[config.mk]
export PLATFORM = asap7
export DESIGN_NAME = window_feeder_15
export DESIGN_NICKNAME = d
export VERILOG_FILES = /design/src/rtl/window_feeder_15_pkg.sv /design/src/rtl/window_feeder_15_valid_delay_line.sv /design/src/rtl/window_feeder_15.sv
export SDC_FILE = /design/constraint.sdc
export NUM_CORES = 1
export LEC_CHECK = 0
export ABC_AREA = 1
export BUFFER_PORTS_ARGS = -buffer_cell BUFx2_ASAP7_75t_R
export CAP_MARGIN = 25
export CORE_ASPECT_RATIO = 1.2
export CORE_MARGIN = 2.5
export CORE_UTILIZATION = 55
export CORNER = WC
export DETAILED_ROUTE_END_ITERATION = 10
export GPL_TIMING_DRIVEN = 0
export PLACE_DENSITY_LB_ADDON = 0.25
export SYNTH_ARGS = -nofsm -noshare
export SYNTH_HDL_FRONTEND = slang
export SYNTH_HIERARCHICAL = 1
export SYNTH_MINIMUM_KEEP_SIZE = 0
export SYNTH_SLANG_ARGS = --single-unit
[constraint.sdc]
# times in ps, capacitances in fF
create_clock -name clk -period 497 [get_ports clk]
set_input_delay 24.85 -clock clk [delete_from_list [all_inputs] [get_ports clk]]
set_output_delay 24.85 -clock clk [all_outputs]
set_load 3 [all_outputs]
[src/rtl/window_feeder_15_pkg.sv]
// Shared constants and types for the 15-tap window feeder.
// Latency: n/a (declarations only).
// Backpressure: n/a.
package window_feeder_15_pkg;

   localparam int WIN_LEN  = 15;
   localparam int SAMPLE_W = 8;
   localparam int WIN_W    = WIN_LEN * SAMPLE_W;
   localparam int CNT_W    = 4;

   // Window packing: slot 0 (oldest) in the low byte, slot 14 (newest) on top.
   localparam int OLDEST_LSB = 0;
   localparam int NEWEST_LSB = (WIN_LEN - 1) * SAMPLE_W;

   localparam logic [CNT_W-1:0] FILL_FULL = CNT_W'(WIN_LEN);

   typedef enum logic [1:0] {
      FILL = 2'd0,
      STEP = 2'd1,
      HOLD = 2'd2
   } state_t;

endpackage

[src/rtl/window_feeder_15_valid_delay_line.sv]
// Fixed-latency delay line for 1-bit strobes; each input pulse reappears alone.
// Latency: DEPTH clock edges from din to dout.
// Backpressure: none; free-running, async active-low clear drops pending pulses.
module valid_delay_line #(
   parameter int DEPTH = 3
) (
   input  logic clk,
   input  logic reset,
   input  logic din,
   output logic dout
);

   logic [DEPTH-1:0] sr;

   // Shift strobes one stage per edge; overlapping pulses stay independent.
   always_ff @(posedge clk or negedge reset) begin
      if (!reset) begin
         sr <= '0;
      end else begin
         sr[0] <= din;
         for (int i = 1; i < DEPTH; i++) begin
            sr[i] <= sr[i-1];
         end
      end
   end

   assign dout = sr[DEPTH-1];

endmodule

[src/rtl/window_feeder_15.sv]
// Sliding 15-sample window feeder with stride and a fixed-latency result strobe.
// Latency: window valid the cycle after the completing sample; res_valid NODE_LAT edges after handshake.
// Backpressure: s_ready drops while a window is held; optional FEEDER_ZERO_PAD_EN preloads 7 zero taps.
module window_feeder_15
   import window_feeder_15_pkg::*;
#(
   parameter int STRIDE   = 1,
   parameter int NODE_LAT = 3
) (
   input  logic                clk,
   input  logic                reset,
   input  logic                frame_start,
   input  logic                s_valid,
   output logic                s_ready,
   input  logic [SAMPLE_W-1:0] s_data,
   output logic                win_valid,
   input  logic                win_ready,
   output logic [WIN_W-1:0]    win_data,
   output logic                res_valid
);

`ifdef FEEDER_ZERO_PAD_EN
   // Seven zero taps already "present" so the first window is causally centred.
   localparam logic [CNT_W-1:0] FILL_INIT = CNT_W'(7);
`else
   localparam logic [CNT_W-1:0] FILL_INIT = '0;
`endif

   localparam logic [CNT_W-1:0] STRIDE_C = CNT_W'(STRIDE);

   state_t             state_q, state_d;
   logic [CNT_W-1:0]   fill_q, fill_d;
   logic [CNT_W-1:0]   stride_q, stride_d;
   logic [WIN_W-1:0]   win_q, win_d;
   logic               xfer;
   logic               hs;
   logic               launch;

   // Handshake qualifiers are all derived from registered state, so win_ready
   // never reaches s_ready combinationally.
   assign s_ready   = (state_q != HOLD);
   assign win_valid = (state_q == HOLD);
   assign win_data  = win_q;
   assign xfer      = s_valid & s_ready;
   assign hs        = win_valid & win_ready;
   // A handshake coinciding with frame_start is overridden and launches nothing.
   assign launch    = hs & ~frame_start;

   // Next-state, counters and window shift; frame_start overrides everything.
   always_comb begin
      state_d  = state_q;
      fill_d   = fill_q;
      stride_d = stride_q;
      win_d    = win_q;
      if (frame_start) begin
         state_d  = FILL;
         fill_d   = FILL_INIT;
         stride_d = '0;
         win_d    = '0;
      end else begin
         if (xfer) begin
            win_d = {s_data, win_q[WIN_W-1:SAMPLE_W]};
         end
         case (state_q)
            FILL: begin
               if (xfer) begin
                  if (fill_q >= FILL_FULL - CNT_W'(1)) begin
                     fill_d  = FILL_FULL;
                     state_d = HOLD;
                  end else begin
                     fill_d = fill_q + CNT_W'(1);
                  end
               end
            end
            STEP: begin
               if (xfer) begin
                  if (stride_q >= STRIDE_C - CNT_W'(1)) begin
                     stride_d = STRIDE_C;
                     state_d  = HOLD;
                  end else begin
                     stride_d = stride_q + CNT_W'(1);
                  end
               end
            end
            HOLD: begin
               if (hs) begin
                  stride_d = '0;
                  state_d  = STEP;
               end
            end
            default: state_d = FILL;
         endcase
      end
   end

   // State, counters and window storage.
   always_ff @(posedge clk or negedge reset) begin
      if (!reset) begin
         state_q  <= FILL;
         fill_q   <= FILL_INIT;
         stride_q <= '0;
         win_q    <= '0;
      end else begin
         state_q  <= state_d;
         fill_q   <= fill_d;
         stride_q <= stride_d;
         win_q    <= win_d;
      end
   end

   valid_delay_line #(
      .DEPTH (NODE_LAT)
   ) u_res_dly (
      .clk   (clk),
      .reset (reset),
      .din   (launch),
      .dout  (res_valid)
   );

endmodule

==> flow_metrics.tcl, run 1 <==
set metrics [dict create \
    outcome "complete, no violations" \
    max-vdd-ir-drop_mv 2.49 \
    gp_congestion 0.567 \
    initial_core_util_pct 56.7 \
    cts_tree "built" \
    required_ps 585 \
    slew_headroom_pct 61.3 \
    p_clk_share_pct 43.5 \
    m2Wirelength_um 688 \
    finClkSkew_ps 7.32 \
    period_needed_ps 438 \
    routed_wl_um 2170 \
    grt-ovfl-total 0 \
    portBuffers 135 \
    cp-end-kind "flop" \
    instances_no_fill 1094 \
    coreArea_sq_um 161 \
    switching_power_uw 181 \
    multi_input_area_sq_um 33.1 \
    rows 51 \
    tns_ps 0 \
    die_h_um 19.1 \
    netlist_area_sq_um 91.1 \
    pwr_density_cell_mw_per_mm2 4770 \
    grt_pass1_vias 6215 \
    cts.sinks 129 \
    worst_slew_pin_slew_ps 124 \
    wl_m4_um 315 \
    ios 136 \
    worst_ep_arrival_time_ps 526 \
    netlist_instances 664 \
    worst_r2r_path_depth 7 \
    min_path_type "in2reg" \
    htreeDepth 4 \
    wl_m3_um 1090 \
    clock_latency_ps 122 \
    n_fill_cell 874 \
    drive_above_1_share_pct 35.7 \
    fin_nets 993 \
    register_area_sq_um 48.9 \
    first_pass_iters 4 \
    hold_depth 5 \
    syn_to_final_growth_pct 29.4 \
    postLayoutCoreUtil_pct 73.4 \
    dieArea_sq_um 320 \
    period_share_pct 88.1 \
    cp_max_fo 10 \
    critPathLaunchType "flop" \
    dieWidth_um 16.7 \
    cts_buffers 17 \
    diodes 0 \
    drc 0 \
    cts_hold_buf 33 \
    ys_seq_area_share_pct 53.7 \
    placed_cells 1030 \
    grt_pass1_wl_um 3340 \
    cts_root_buf "BUFx4" \
    p_seq_share_pct 33.1 \
    critical_path_class "reg2reg" \
    clk_pin_slew_worst_paths_ps 21 \
    r2r_slack_ps 59 \
    drt_iter0_drc 161 \
    maxCapViolations 0 \
    fmax_mhz 2280 \
    grt_max_degree 49 \
    top_layer "M5" \
    hold_violations 0 \
    grtUsageTotal_pct 8.26 \
    synth_cell_types 22 \
    final_antenna_net_count 0 \
    pwr-share-comb_pct 23.4 \
    power.leakage_nw 1380 \
    p_sw_share_pct 32.2 \
    mostFrequentLayoutCells "BUFx2 (192), DFFASRHQNx1 (129), TIEHIx1 (129)" \
    cts_setup_buffers 0 \
    avgSynthCellArea_sq_um 0.137 \
    post-dp-hpwl_um 1640 \
    clk_path_buf_depth 2 \
    layout_commonest_cell "BUFx2" \
    power.total_uw 562 \
    rsz0062_at_grt "false" \
    yosysWarnings 33 \
    intPower_uw 380 \
    viasPerCell 6.06 \
    wl_per_cell_um 1.98 \
    dr_total_vias 6630 \
    setup_violations 0 \
    drv_slew 0 \
    ys_seq_elements 129 \
]
## power groups by stage
stage | Combinational [mW] | Sequential, mW | Clock, mW
after floorplan | 0.0889 | 0.187 | 0
after global placement | 0.125 | 0.189 | 0
after detailed placement | 0.127 | 0.189 | 0
after CTS | 0.132 | 0.186 | 0.246
after global routing | 0.138 | 0.187 | 0.254
final | 0.131 | 0.186 | 0.244
## cells in the mapped netlist
cell type	n	area (sq um)
BUFx3	15	1.31
BUFx2	21	1.53
NOR2x1	117	10.2
OR3x1	10	0.875
AND2x2	82	7.17
NAND2x1	5	0.437
DFFASRHQNx1	129	48.9
AO21x2	10	1.02
AO31x2	1	0.233
INVx2	2	0.117
INVx1	126	5.51
BUFx6f	2	0.292
OA21x2	16	1.63
OAI21x1	12	1.40
INVx3	3	0.219
NOR3x1	1	0.160
AO21x1	103	9.01
XNOR2x2	1	0.160
AOI21x1	1	0.117
OAI22x1	4	0.583
AND3x1	1	0.0875
TIEHIx1	2	0.0875
## kinds of logic after synthesis
group                     count (synthesis)  share of synthesized area (%)
and+or+nand+nor                         216                           20.8
buffers and inverters                   169                           9.86
AOI/OAI and AO/OA                       147                           15.4
DFF                                     129                           53.7
other                                     2                         0.0960
xor gates and xnor gates                  1                          0.176
## path summary, 6_finish.rpt
path / from / end
min: s_data[6] / win_data[118]$_DFFE_PN0P_
max reg2reg: state_q[0]$_DFFE_PN0P_ / win_data[117]$_DFFE_PN0P_
min in group asynchronous: reset / win_data[2]$_DFFE_PN0P_
max in group asynchronous: reset / win_data[102]$_DFFE_PN0P_
min reg2reg: u_res_dly/sr[0]$_DFF_PN0_ / u_res_dly/sr[1]$_DFF_PN0_
max: state_q[0]$_DFFE_PN0P_ / win_data[117]$_DFFE_PN0P_
## state kept, by name, summed over array words and instances, names as in the netlist
| name | count |
|---|---|
| u_res_dly/sr | 3 |
| fill_q | 4 |
| win_data | 120 |
| state_q | 2 |
## layer usage
metal / up-vias / GRT usage, %
M3: 437 / 17.1
M2: 3606 / 16.1
M4: 89 / 4.80
M5: 0 / 2.38
M1: 2498 / -
M6: 0 / 0
M7: - / 0
## area by class of cell
cell class,count,share of cell area [%]
flip-flops and latches,129,41.5
clock buffers,28,4.11
repair buffers,170,11.2
clock inverters,3,0.186
well taps,102,2.52
multi-input cells,364,28.1
tie cells,129,4.79
plain buffers,38,2.66
inverters,131,4.96
## through the flow
| stage | hold WS [ps] | instance area (sq um) | setup slack, ps |
|---|---|---|---|
| 3_3_place_gp | 66.3 | 109 | 68.0 |
| 3_5_place_dp | 41.4 | 110 | 85.8 |
| 4_1_cts | 0.441 | 118 | 62.8 |
| 6_report | 7.31 | 118 | 59.1 |
| 2_1_floorplan | -3.40 | 96.7 | 138 |
| 5_1_grt | 1.21 | 118 | 49.8 |
## critical path, stage by stage, from the launching register on
cell and delay, ps:
DFFASRHQNx1 108, INVx2 28, OAI21x1 64, BUFx3 66, BUFx3 48, AO21x1 30, BUFx2 26, OA21x2 30
Power figures use the tool's default switching activity.
==> run 2, diff against run 1 <==
--- a/config.mk
+++ b/config.mk
@@ -7,5 +7,4 @@
 export LEC_CHECK = 0
 export ABC_AREA = 1
-export BUFFER_PORTS_ARGS = -buffer_cell BUFx2_ASAP7_75t_R
 export CAP_MARGIN = 25
 export CORE_ASPECT_RATIO = 1.2
@@ -14,5 +13,7 @@
 export CORNER = WC
 export DETAILED_ROUTE_END_ITERATION = 10
+export DONT_BUFFER_PORTS = 1
 export GPL_TIMING_DRIVEN = 0
+export HOLD_SLACK_MARGIN = 10.0
 export PLACE_DENSITY_LB_ADDON = 0.25
 export SYNTH_ARGS = -nofsm -noshare
==> constraint.sdc (replaced) <==
# times in ps, capacitances in fF
create_clock -name clk -period 497 [get_ports clk]
set_input_delay 24.85 -clock clk [delete_from_list [all_inputs] [get_ports clk]]
set_output_delay 24.85 -clock clk [all_outputs]
set_load 1 [all_outputs]
==> flow_metrics.tcl, run 2 (synthesized netlist as in run 1, its figures left out) <==
set metrics [dict create \
    grt_use_m2_pct 16.3 \
    postLayoutCoreUtil_pct 67.7 \
    htreeDepth 4 \
    period_share_pct 94.1 \
    rows 51 \
    maxCapViolations 0 \
    register_area_sq_um 48.9 \
    power.total_uw 543 \
    ios 136 \
    grt_pass1_vias 5903 \
    wl_m4_um 308 \
    path_cells "INVx2, OAI21x1, BUFx3, BUFx3, AO21x1, BUFx2, OA21x2, BUFx2" \
    drv_slew 0 \
    pwr_density_cell_mw_per_mm2 4990 \
    portBuffers 0 \
    die_h_um 19.1 \
    grt_pass1_wl_um 3290 \
    placed_cells 893 \
    instances_no_fill 974 \
    setup_ws_ps 29.2 \
    cts_root_buf "BUFx4" \
    clk_pin_slew_worst_paths_ps 21 \
    cp-end-kind "flop" \
    critPathLaunchType "flop" \
    max-vdd-ir-drop_mv 1.92 \
    mostFrequentLayoutCells "DFFASRHQNx1 (129), TIEHIx1 (129), INVx1 (126)" \
    diodes 0 \
    drt_iter0_drc 195 \
    fin_nets 873 \
    dieWidth_um 16.7 \
    period_needed_ps 468 \
    n_fill_cell 881 \
    initial_core_util_pct 56.7 \
    cp_max_fo 10 \
    rsz0062_at_grt "false" \
    slew_headroom_pct 16.5 \
    wl_m3_um 1050 \
    cts_tree "built" \
    grtUsageTotal_pct 8.12 \
    post-dp-hpwl_um 1580 \
    setup_violations 0 \
    grt-busiest-layer "M3" \
    m2Wirelength_um 703 \
    first_pass_iters 4 \
    drc 0 \
    coreArea_sq_um 161 \
    worst_ep_arrival_time_ps 556 \
    gr-usage-m4_pct 4.56 \
    tns_ps 0 \
    dieArea_sq_um 320 \
    critical_path_class "reg2reg" \
    fmax_mhz 2140 \
    cpPeakStageDelay_ps 107 \
    min_path_type "in2reg" \
    grt-ovfl-total 0 \
    clk_path_buf_depth 2 \
    gr-usage-m3_pct 16.5 \
    syn_to_final_growth_pct 19.4 \
    grt_max_degree 130 \
    required_ps 585 \
    clock_latency_ps 123 \
    worst_path_max_delay_cell "DFFASRHQNx1" \
    gp_congestion 0.573 \
    largest_reg_flops 120 \
    drive_above_1_share_pct 26.8 \
    worst_slew_pin_slew_ps 267 \
    viasPerCell 6.37 \
    wl_per_cell_um 2.21 \
    cts.sinks 129 \
    place_ws_ps 80.6 \
    power.leakage_nw 1140 \
    multi_input_area_sq_um 33.1 \
    routed_wl_um 2150 \
    finClkSkew_ps 8.93 \
    final_antenna_net_count 0 \
    cts_buffers 17 \
    hold_violations 0 \
    dr_total_vias 6203 \
    outcome "complete, no violations" \
]
## run 2: changes by cell type in the layout (fill, tap and decap cells not counted)
cell | before | now
BUFx2 | 192 | 73
BUFx8 | 4 | 7
BUFx6f | 4 | 2
BUFx10 | 18 | 19
BUFx16f | 1 | 0
BUFx24 | 1 | 0
INVx3 | 6 | 5
## run 2: path summary, 6_finish.rpt
| kind | endpoint | cells past startpoint | slack, ps | startpoint |
|---|---|---|---|---|
| worst max-delay path | win_data[118]$_DFFE_PN0P_ | 8 | 29 | state_q[0]$_DFFE_PN0P_ |
| worst min-delay path | u_res_dly/sr[0]$_DFF_PN0_ | 5 | 16 | win_ready |
| worst max register to register | win_data[118]$_DFFE_PN0P_ | 8 | 29 | state_q[0]$_DFFE_PN0P_ |
| worst min register to register | u_res_dly/sr[1]$_DFF_PN0_ | 1 | 67 | u_res_dly/sr[0]$_DFF_PN0_ |
| max in group asynchronous | win_data[68]$_DFFE_PN0P_ | 4 | 390 | reset |
| min in group asynchronous | win_data[5]$_DFFE_PN0P_ | 4 | 20 | reset |
## run 2: timing repair
item	CTS	global route
hold buffers	50	0
setup buffers	0	0
hold endpoints to repair	157	0
## run 2: where the power goes
part / internal (mW) / switching [mW]
Combinational: 0.0407 / 0.0608
Sequential: 0.173 / 0.0133
Clock: 0.164 / 0.0898
## run 2: per-layer routing
| metal | share of wire [%] | up-vias |
|---|---|---|
| M1 | - | 2258 |
| M2 | 33 | 3408 |
| M3 | 49 | 456 |
| M4 | 14 | 81 |
| M5 | 4.0 | 0 |
| M6 | 0 | 0 |
| M7 | 0 | - |
## run 2: final cells by class
cell class | count | share of cell area (%)
inverters | 131 | 5.38
flip-flops and latches | 129 | 45.0
well taps | 102 | 2.73
tie cells | 129 | 5.19
repair buffers | 50 | 3.54
clock buffers | 29 | 4.73
multi-input cells | 364 | 30.5
plain buffers | 38 | 2.88
clock inverters | 2 | 0.134
## run 2: stage by stage
stage / area (sq um) / hold WS (ps)
after detailed placement: 99.6 / 1.75
after CTS: 109 / 14.3
after global placement: 99.6 / 1.83
after global routing: 109 / 11.2
final: 109 / 16.2
after floorplan: 96.7 / -3.40
## run 2: worst max-delay path: cells and delay by family (launching register included)
family,cells,cell delay [ps]
buffers and inverters,5,196
AOI/OAI and AO/OA,3,126
DFF,1,107
==> run 3, diff against run 2 <==
ABC_AREA = default   (was 1)
clock period = 400 ps   (was 497 ps; I/O delays follow)
==> flow_metrics.tcl, run 3 <==
set metrics [dict create \
    netlist_instances 600 \
    clock_latency_ps 122 \
    fin_nets 811 \
    pwr_density_cell_mw_per_mm2 5490 \
    cp-end-kind "flop" \
    wl_per_cell_um 2.47 \
    drt_iter0_drc 218 \
    finalHoldWorstSlack_ps 14.8 \
    fmax_mhz 2590 \
    cts_tree "built" \
    layout_commonest_cell "INVx1" \
    setup_ws_ps 13.4 \
    grt-ovfl-total 0 \
    finClkSkew_ps 7.69 \
    postLayoutCoreUtil_pct 67.2 \
    reg2reg_from "state_q[0]$_DFFE_PN0P_" \
    outcome "complete, no violations" \
    period_share_pct 96.6 \
    tns_ps 0 \
    ys_seq_area_share_pct 48.9 \
    synth_common_cells "INVx1 (133), DFFASRHQNx1 (129), AOI211x1 (123)" \
    drc 0 \
    rows 53 \
    hold_depth 4 \
    place_ws_ps 20.1 \
    grtUsageTotal_pct 7.92 \
    async_flop_share_pct 100 \
    ys_top_cells_by_area "DFFASRHQNx1 (49%), AOI211x1 (22%), OA211x2 (14%)" \
    post-dp-hpwl_um 1650 \
    grt_max_degree 130 \
    drv_slew 0 \
    htreeDepth 4 \
    dieArea_sq_um 342 \
    grt_pass1_vias 6169 \
    routed_wl_um 2270 \
    drive_above_1_share_pct 34.5 \
    hp-start "frame_start" \
    max-vdd-ir-drop_mv 2.31 \
    diodes 0 \
    clk_pin_slew_worst_paths_ps 22 \
    final_antenna_net_count 0 \
    power.total_uw 647 \
    grt_pass1_wl_um 3500 \
    viasPerCell 7.42 \
    crit_start "state_q[0]$_DFFE_PN0P_" \
    coreArea_sq_um 175 \
    power.leakage_nw 1010 \
    min_path_type "in2reg" \
    critPathLaunchType "flop" \
    cts_root_buf "BUFx4" \
    first_pass_iters 4 \
    worst_ep_arrival_time_ps 475 \
    hold_violations 0 \
    die_h_um 19.8 \
    required_ps 489 \
    largest_reg_flops 120 \
    n_fill_cell 796 \
    ios 136 \
    worst_slew_pin_slew_ps 308 \
    r2r_end "win_data[116]$_DFFE_PN0P_" \
    worst_r2r_path_depth 8 \
    slew_headroom_pct 3.87 \
    min_to "win_data[94]$_DFFE_PN0P_" \
    avgSynthCellArea_sq_um 0.167 \
    dieWidth_um 17.3 \
    initial_core_util_pct 57.0 \
    mostFrequentLayoutCells "INVx1 (133), DFFASRHQNx1 (129), TIEHIx1 (129)" \
    dr_total_vias 6805 \
    synth.most_common_cell "INVx1" \
    gp_congestion 0.571 \
    r2r_slack_ps 13 \
    yosys.area.top_type "DFFASRHQNx1" \
    rsz0062_at_grt "false" \
    yosys_most_used_dff "DFFASRHQNx1" \
    period_needed_ps 387 \
    portBuffers 0 \
    yosysTopAreaCellShare_pct 48.9 \
    synth_cell_types 22 \
    clk_path_buf_depth 2 \
    maxCapViolations 0 \
    cp_max_fo 10 \
    yosysWarnings 33 \
    cts.sinks 129 \
    setup_violations 0 \
    critical_path_class "reg2reg" \
    cts_buffers 17 \
    netlist_area_sq_um 100 \
    syn_to_final_growth_pct 17.9 \
    ys_seq_elements 129 \
]
run 3: cell types whose count changed after synthesis, moves of 7 or more:
cell and delta:
NOR2x1 -115, BUFx12f +11, INVx1 +7, OR3x1 -8
AOI211x1 +123, OAI21x1 -11, AO21x1 -103, BUFx2 +22
AND2x2 -81, AO21x2 -9, OA211x2 +120, OA21x2 -14
run 3: cell families (layout without fill, tap and decap cells):
kind of cell / Yosys count / after routing / share of synthesized area [%]
buffers and inverters: 205 / 289 / 13.4
AOI/OAI and AO/OA: 248 / 248 / 36.1
DFF: 129 / 129 / 48.9
other: 2 / 129 / 0.0875
and+or+nand+nor: 16 / 16 / 1.52
run 3: layout make-up:
type	instances	area [sq um]	share of cell area, %
plain buffers	67	7.28	6.17
clock inverters	2	0.160	0.136
inverters	138	6.17	5.23
flip-flops and latches	129	48.9	41.5
clock buffers	30	5.02	4.25
multi-input cells	264	37.6	31.9
repair buffers	52	4.07	3.45
tie cells	129	5.64	4.79
well taps	106	3.09	2.62
run 3: layer usage:
| layer | wire, um | global-route usage (%) | vias to the layer above |
|---|---|---|---|
| M1 | - | - | 2378 |
| M2 | 716 | 15.9 | 3858 |
| M3 | 1170 | 16.4 | 480 |
| M4 | 301 | 4.35 | 89 |
| M5 | 81 | 2.03 | 0 |
| M6 | 0 | 0 | 0 |
| M7 | 0 | 0 | - |
run 3: what timing repair did:
| action | 4_1_cts | 5_1_grt |
|---|---|---|
| setup buffers | 0 | 4 |
| endpoints found under the setup margin | 0 | 8 |
| hold buffers | 47 | 1 |
| hold endpoints to repair | 216 | 3 |
run 3: worst max-delay path, cell delays in order (launching register included):
cell and delay [ps]:
DFFASRHQNx1 87, BUFx6f 34, INVx3 15, BUFx6f 34, BUFx3 41, OA211x2 52, BUFx2 32, AOI211x1 21
BUFx2 35
run 3: how the worst max path moves through the flow:
stage | to | slack, ps | cells after the start
floorplan | win_data[70]$_DFFE_PN0P_ | 61 | 4
global placement | win_data[75]$_DFFE_PN0P_ | 22 | 4
detailed placement | win_data[26]$_DFFE_PN0P_ | 20 | 4
CTS | win_data[118]$_DFFE_PN0P_ | 7 | 6
global route | win_data[119]$_DFFE_PN0P_ | 4 | 8
finish | win_data[116]$_DFFE_PN0P_ | 13 | 8
run 3: where the power goes:
part	switching (mW)	total [mW]	internal (mW)
combinational	0.0576	0.102	0.0441
clock	0.111	0.308	0.197
sequential	0.0171	0.237	0.220
run 3: per-stage QoR:
stage               cells  cell area (sq um)
floorplan             727                106
global placement      833                109
detailed placement    833                109
CTS                   912                117
global route          917                118
finish                917                118
